File: src/rtl/xalu_serial.sv
// xalu_serial: multi-cycle WIDTH-bit ALU built from one SLICE-bit datapath.
// A single slice is reused NS = WIDTH/SLICE times. The carry (ADD) or the
// shifted-out bit (SHL/SHR) is chained between cycles in c_q. Results and
// status flags are registered and held between operations.
module xalu_serial #(
    parameter int WIDTH = 16,
    parameter int SLICE = 4
) (
    input  logic             clk_i,
    input  logic             rst_i,
    input  logic             start_i,
    input  logic [2:0]       op_i,
    input  logic             com_i,
    input  logic [WIDTH-1:0] a_i,
    input  logic [WIDTH-1:0] b_i,
    input  logic             ci_i,
    output logic             busy_o,
    output logic             done_o,
    output logic [WIDTH-1:0] y_o,
    output logic             co_o,
    output logic             zero_o,
    output logic             neg_zero_o,
    output logic             equ_o
);

    localparam int NS = WIDTH / SLICE;
    localparam int KW = (NS > 1) ? $clog2(NS) : 1;

    localparam logic [2:0] OP_ADD   = 3'd0;
    localparam logic [2:0] OP_AND   = 3'd1;
    localparam logic [2:0] OP_OR    = 3'd2;
    localparam logic [2:0] OP_XOR   = 3'd3;
    localparam logic [2:0] OP_PASSA = 3'd4;
    localparam logic [2:0] OP_PASSB = 3'd5;
    localparam logic [2:0] OP_SHR   = 3'd6;
    localparam logic [2:0] OP_SHL   = 3'd7;

    typedef enum logic [1:0] {
        S_IDLE = 2'd0,
        S_RUN  = 2'd1,
        S_DONE = 2'd2
    } state_t;

    state_t state_q, state_d;

    // Latched operation and running state
    logic [WIDTH-1:0] a_q, b_q, res_q;
    logic [2:0]       op_q;
    logic             com_q;
    logic             c_q;
    logic [KW-1:0]    k_q;
    logic             zacc_q, oacc_q, eacc_q;

    // Held outputs
    logic [WIDTH-1:0] y_q;
    logic             co_q, zero_q, neg_q, equ_q;

    // Slice datapath signals
    logic [KW-1:0]    idx;
    logic [SLICE-1:0] a_s, b_s;
    logic [SLICE:0]   carry;
    logic [SLICE-1:0] sum_s, shl_s, shr_s;
    logic [SLICE-1:0] func_s, slice_out;
    logic             c_next;
    logic             co_final;
    logic             last;
    logic [WIDTH-1:0] res_next;
    logic             zacc_next, oacc_next, eacc_next;

    // SHR walks slices MSB-first so the shift-in bit travels downward.
    assign idx  = (op_q == OP_SHR) ? (KW'(NS - 1) - k_q) : k_q;
    assign a_s  = a_q[idx*SLICE +: SLICE];
    assign b_s  = b_q[idx*SLICE +: SLICE];
    assign last = (k_q == KW'(NS - 1));

    assign carry[0] = c_q;

    // Per-bit slice logic: ripple adder plus the neighbour taps for shifts.
    generate
        for (genvar gi = 0; gi < SLICE; gi++) begin : g_bit
            assign sum_s[gi]    = a_s[gi] ^ b_s[gi] ^ carry[gi];
            assign carry[gi+1]  = (a_s[gi] & b_s[gi]) | (carry[gi] & (a_s[gi] ^ b_s[gi]));
            if (gi == 0) begin : g_shl_lo
                assign shl_s[gi] = c_q;
            end else begin : g_shl_hi
                assign shl_s[gi] = a_s[gi-1];
            end
            if (gi == SLICE - 1) begin : g_shr_hi
                assign shr_s[gi] = c_q;
            end else begin : g_shr_lo
                assign shr_s[gi] = a_s[gi+1];
            end
        end
    endgenerate

    // Select the slice function and the next chain bit for the latched op.
    always_comb begin
        func_s = '0;
        c_next = c_q;
        case (op_q)
            OP_ADD: begin
                func_s = sum_s;
                c_next = carry[SLICE];
            end
            OP_AND:   func_s = a_s & b_s;
            OP_OR:    func_s = a_s | b_s;
            OP_XOR:   func_s = a_s ^ b_s;
            OP_PASSA: func_s = a_s;
            OP_PASSB: func_s = b_s;
            OP_SHR: begin
                func_s = shr_s;
                c_next = a_s[0];
            end
            OP_SHL: begin
                func_s = shl_s;
                c_next = a_s[SLICE-1];
            end
            default: func_s = '0;
        endcase
    end

    // Apply complement, merge the slice into the result and update the flags.
    always_comb begin
        slice_out = func_s ^ {SLICE{com_q}};
        res_next  = res_q;
        res_next[idx*SLICE +: SLICE] = slice_out;
        zacc_next = zacc_q & ~(|slice_out);
        oacc_next = oacc_q & (&slice_out);
        eacc_next = eacc_q & (a_s == b_s);
        // The carry/shift-out is only meaningful for arithmetic and shifts.
        co_final  = ((op_q == OP_ADD) || (op_q == OP_SHL) || (op_q == OP_SHR)) ? c_next : 1'b0;
    end

    // FSM state register.
    always_ff @(posedge clk_i or posedge rst_i) begin
        if (rst_i) begin
            state_q <= S_IDLE;
        end else begin
            state_q <= state_d;
        end
    end

    // FSM next state: start only counts in IDLE, DONE lasts one cycle.
    always_comb begin
        state_d = state_q;
        case (state_q)
            S_IDLE:  if (start_i) state_d = S_RUN;
            S_RUN:   if (last) state_d = S_DONE;
            S_DONE:  state_d = S_IDLE;
            default: state_d = S_IDLE;
        endcase
    end

    // Operand latch and per-slice iteration state.
    always_ff @(posedge clk_i or posedge rst_i) begin
        if (rst_i) begin
            a_q    <= '0;
            b_q    <= '0;
            op_q   <= '0;
            com_q  <= 1'b0;
            c_q    <= 1'b0;
            k_q    <= '0;
            res_q  <= '0;
            zacc_q <= 1'b0;
            oacc_q <= 1'b0;
            eacc_q <= 1'b0;
        end else if (state_q == S_IDLE && start_i) begin
            a_q    <= a_i;
            b_q    <= b_i;
            op_q   <= op_i;
            com_q  <= com_i;
            c_q    <= ci_i;
            k_q    <= '0;
            res_q  <= '0;
            zacc_q <= 1'b1;
            oacc_q <= 1'b1;
            eacc_q <= 1'b1;
        end else if (state_q == S_RUN) begin
            res_q  <= res_next;
            c_q    <= c_next;
            k_q    <= k_q + KW'(1);
            zacc_q <= zacc_next;
            oacc_q <= oacc_next;
            eacc_q <= eacc_next;
        end
    end

    // Output registers load together on the final slice and hold afterwards.
    always_ff @(posedge clk_i or posedge rst_i) begin
        if (rst_i) begin
            y_q    <= '0;
            co_q   <= 1'b0;
            zero_q <= 1'b0;
            neg_q  <= 1'b0;
            equ_q  <= 1'b0;
        end else if (state_q == S_RUN && last) begin
            y_q    <= res_next;
            co_q   <= co_final;
            zero_q <= zacc_next;
            neg_q  <= oacc_next;
            equ_q  <= eacc_next;
        end
    end

    assign busy_o     = (state_q == S_RUN);
    assign done_o     = (state_q == S_DONE);
    assign y_o        = y_q;
    assign co_o       = co_q;
    assign zero_o     = zero_q;
    assign neg_zero_o = neg_q;
    assign equ_o      = equ_q;

endmodule

File: config.mk
export PLATFORM = asap7
export DESIGN_NAME = xalu_serial
export DESIGN_NICKNAME = d
export VERILOG_FILES = /design/src/rtl/xalu_serial.sv
export SDC_FILE = /design/constraint.sdc
export NUM_CORES = 1
export LEC_CHECK = 0
export ABC_AREA = 1
export CAP_MARGIN = 20
export CORE_ASPECT_RATIO = 1.1
export CORE_MARGIN = 1
export CORE_UTILIZATION = 54
export CORNER = BC
export DETAILED_ROUTE_END_ITERATION = 10
export DONT_BUFFER_PORTS = 1
export PLACE_DENSITY = 0.79
export SLEW_MARGIN = 0
export SYNTH_ARGS = -nofsm -noshare
export SYNTH_HDL_FRONTEND = slang
export SYNTH_SLANG_ARGS = --single-unit
File: constraint.sdc
# times in ps, capacitances in fF
create_clock -name clk_i -period 407 [get_ports clk_i]
set_input_delay 20.35 -clock clk_i [delete_from_list [all_inputs] [get_ports clk_i]]
set_output_delay 20.35 -clock clk_i [all_outputs]
set_load 1 [all_outputs]
==> results.txt <==
The logs give 69.58% for the utilization after layout and 819 for the count of nets after finishing. Via count of the first global-routing pass: 5383. The tools report the detailed-route wire length as 1584 um. Element type at the critical path start: a register. The checks that failed: negative setup slack. Averaged over all synthesized cells, the footprint is 0.1378 um^2. The tools report the number of failing setup endpoints in the final timing report as 12. The top cell types in the final layout, fill and taps aside, are 115 x BUFx2_ASAP7_75t_R, 81 x NOR2x1_ASAP7_75t_R, 80 x DFFASRHQNx1_ASAP7_75t_R, 80 x TIEHIx1_ASAP7_75t_R, 70 x INVx1_ASAP7_75t_R. Commonest non-fill, non-tap cell in the layout: BUFx2_ASAP7_75t_R. The final critical path takes up 105.3% of the cycle. The area of the die came out at 190.3 um^2.

The final setup skew was 4.246 ps; the multi-input combinational cell area was 39.80 um^2. Entering global routing, the biggest net connects 72 pins. The finished layout holds 869 standard cells, fillers aside. 0 antenna diodes ended up in the layout.

The largest total area in the synthesized netlist belongs to DFFASRHQNx1_ASAP7_75t_R. Synthesis instantiated 32 different standard cells from the library. The count of final max-slew check failures came out at 0. The finished cells cover 94.49 um^2.

Summing every instance area after synthesis gives 75.10 um^2. The final worst setup slack was -21.68 ps. The count of buffers inserted at the top-level ports works out to 0. Among all flip-flop cells after synthesis, the most frequent one is DFFASRHQNx1_ASAP7_75t_R. The number of standard-cell rows in the floorplan was 45. The via count came out at 5612. For the pin with the worst max-slew slack, the measured transition is 177.8 ps. The type of the worst min-delay path was input pin to asynchronous set/reset pin. Setup repair after global routing could not meet its margin everywhere. The critical path data arrival time is 461 ps. At the end of routability-driven placement, the weighted congestion stood at 0.5675. Max-cap violations in this run came to 0. The die outline height is 14.37 um. The worst setup path is of the register to register kind. The total area inside the core boundary comes to 135.8 um^2.

The chip width works out to 13.24 um. TritonCTS built the clock tree. The tools report the share of synthesized area occupied by flip-flops and latches as 40.38%. After detailed routing, the number of remaining DRC violations is 0.

Static timing analysis puts the maximum clock frequency at 2.333 GHz. Clock-pin slew was measured on the worst setup and hold paths at 19 ps. Summing all placed instances gives a cell area of 82.86 um^2. Buffer levels on the longest clock path: 2. Along the worst path, the maximum fanout reaches 6.

Fill cells in the final layout number 691. For the post-detailed-route count of antenna-violating nets, the log shows 0. The number of cells in the design after placement is 729, and the total global routing overflow is 0.

The first global-routing pass estimated 2586 um of wire. The area added between synthesis and finish was 25.82%; the number of ports placed on the die boundary was 62. The number of iterations in the first detailed-routing pass is 4, and the sequential cell area is 30.33 um^2. The share of the synthesized area in the top cell type was 40.38%; the number of failing hold endpoints at the final stage was 0.

The share of post-route cells with drive strength above 1 is 28.75%. The root buffer selected by CTS is BUFx4_ASAP7_75t_R. The detailed router finished its first iteration with 71 violations. Synthesis inferred 80 register bits. Data on the critical path is required at its endpoint by 440 ps. The H-tree was split into 3 levels. The via-per-instance ratio was 6.458.

Dividing the detail-routed wire length by the instance count gives 1.823 um. In the post-synthesis netlist, the biggest area contributors are DFFASRHQNx1_ASAP7_75t_R 40%, AOI21x1_ASAP7_75t_R 11%, NOR2x1_ASAP7_75t_R 9.4%. For the total CTS buffers, the log shows 9. The worst relative slew slack is 44.43%, and the post-synthesis async set-or-reset flop share is 100.0%. The count of yosys warnings during synthesis is 1.

The later pin in the worst-skew pair is clocked with a latency of 49 ps. The shortest clock period the worst path allows after layout was 428.7 ps; the half-perimeter wire length of the detailed placement result was 1094 um. Global routing consumed, over all layers together, 10.42% of the routing resources.

The tools report the number of cells produced by synthesis as 545. Counting every sink on the clock net gives 80. Once the floorplan was initialized, standard cells occupied 55.30% of the core. The worst setup path is captured at a register. The run finished, with violations left.
[Yosys cell counts, drive strengths merged, types with 2 or more instances]
cell type,count
AO22,2
AOI22,2
DFFASRHQN,80
OR2,3
AND3,8
AO21,59
NOR2,82
AND2,17
OAI22,12
BUF,25
FA,4
NAND3,13
OAI21,48
INV,72
XOR2,7
AOI21,69
NAND2,33
AO32,2
[logic make-up after synthesis]
kind of cell             share of synthesized area [%]
flip-flops                                       40.38
AND/OR/NAND/NOR                                  20.42
adder cells (fa/ha/maj)                          1.087
XOR/XNOR                                         1.708
other                                          0.05824
buffers and inverters                            7.358
AO/OA/AOI/OAI                                    28.98
[registers in the layout, indices dropped and copies added, names as in the netlist, 2 cells and up]
register / flops
y_o: 16
k_q: 2
a_q: 16
b_q: 16
op_q: 3
res_q: 16
state_q: 2
[layer usage]
layer,routed length [um],GRT usage (%),share of wire [%],up-vias
M5,50,3.356,3.2,0
M3,878,23.16,55,299
M4,116,2.597,7.3,48
M6,0,0,0,0
M1,-,-,-,2154
M2,539,21.45,34,3111
M7,0,0,0,-
[worst paths after layout]
path,cells past startpoint,slack [ps],end,start
worst max-delay path,24,-22,res_q[3],op_q[1]
min in group clk_i,4,6,a_q[15],a_i[15]
worst max register to register,24,-22,res_q[3],op_q[1]
worst min-delay path,4,4,op_q[1],rst_i
worst min register to register,1,39,res_q[5],res_q[5]
max in group asynchronous,5,346,a_q[9],rst_i
[final cells by class]
cell class	count	share of cell area (%)
inverter	72	3.379
clock inverter	5	0.7098
multi-input combinational	367	42.12
timing repair buffer	165	13.99
sequential	80	32.09
tap	90	2.777
tie	80	3.703
clock buffer	10	1.219
[critical path: stages (launching register included)]
cell	delay (ps)
DFFASRHQNx1_ASAP7_75t_R	56
INVx1_ASAP7_75t_R	17
NAND2x1_ASAP7_75t_R	14
OAI21x1_ASAP7_75t_R	25
AOI21x1_ASAP7_75t_R	14
OAI21x1_ASAP7_75t_R	15
NAND2x1_ASAP7_75t_R	13
FAx1_ASAP7_75t_R	18
INVx1_ASAP7_75t_R	12
FAx1_ASAP7_75t_R	17
INVx1_ASAP7_75t_R	12
FAx1_ASAP7_75t_R	17
INVx1_ASAP7_75t_R	13
FAx1_ASAP7_75t_R	34
INVx1_ASAP7_75t_R	11
AOI22x1_ASAP7_75t_R	9
INVx1_ASAP7_75t_R	11
AOI21x1_ASAP7_75t_R	8
NAND2x1_ASAP7_75t_R	13
NOR2x1_ASAP7_75t_R	10
INVx1_ASAP7_75t_R	9
OAI21x1_ASAP7_75t_R	10
AND2x4_ASAP7_75t_R	21
AO21x1_ASAP7_75t_R	21
OAI21x1_ASAP7_75t_R	10
[through the flow]
| stage | hold WS, ps | setup slack [ps] | TNS, ps |
|---|---|---|---|
| 2_1_floorplan | 23.27 | -52.38 | -725.9 |
| 3_3_place_gp | 23.35 | -9.134 | -79.55 |
| 3_5_place_dp | 23.48 | -19.43 | -200.8 |
| 4_1_cts | 4.380 | -21.55 | -226.7 |
| 5_1_grt | 2.409 | -36.70 | -478.8 |
| 6_report | 4.078 | -21.68 | -237.9 |
[what timing repair did]
action / 4_1_cts / 5_1_grt
setup buffers: 6 / 3
hold buffers: 111 / 4
endpoints found under the setup margin: 12 / 20
pin swaps: 4 / 3
endpoints found under the hold margin: 37 / 29
gates resized for setup: 2 / 0
gates cloned: 0 / 0
Power is not shown: default switching activity piles up to over one toggle a cycle in this logic, so the estimate is an artifact.
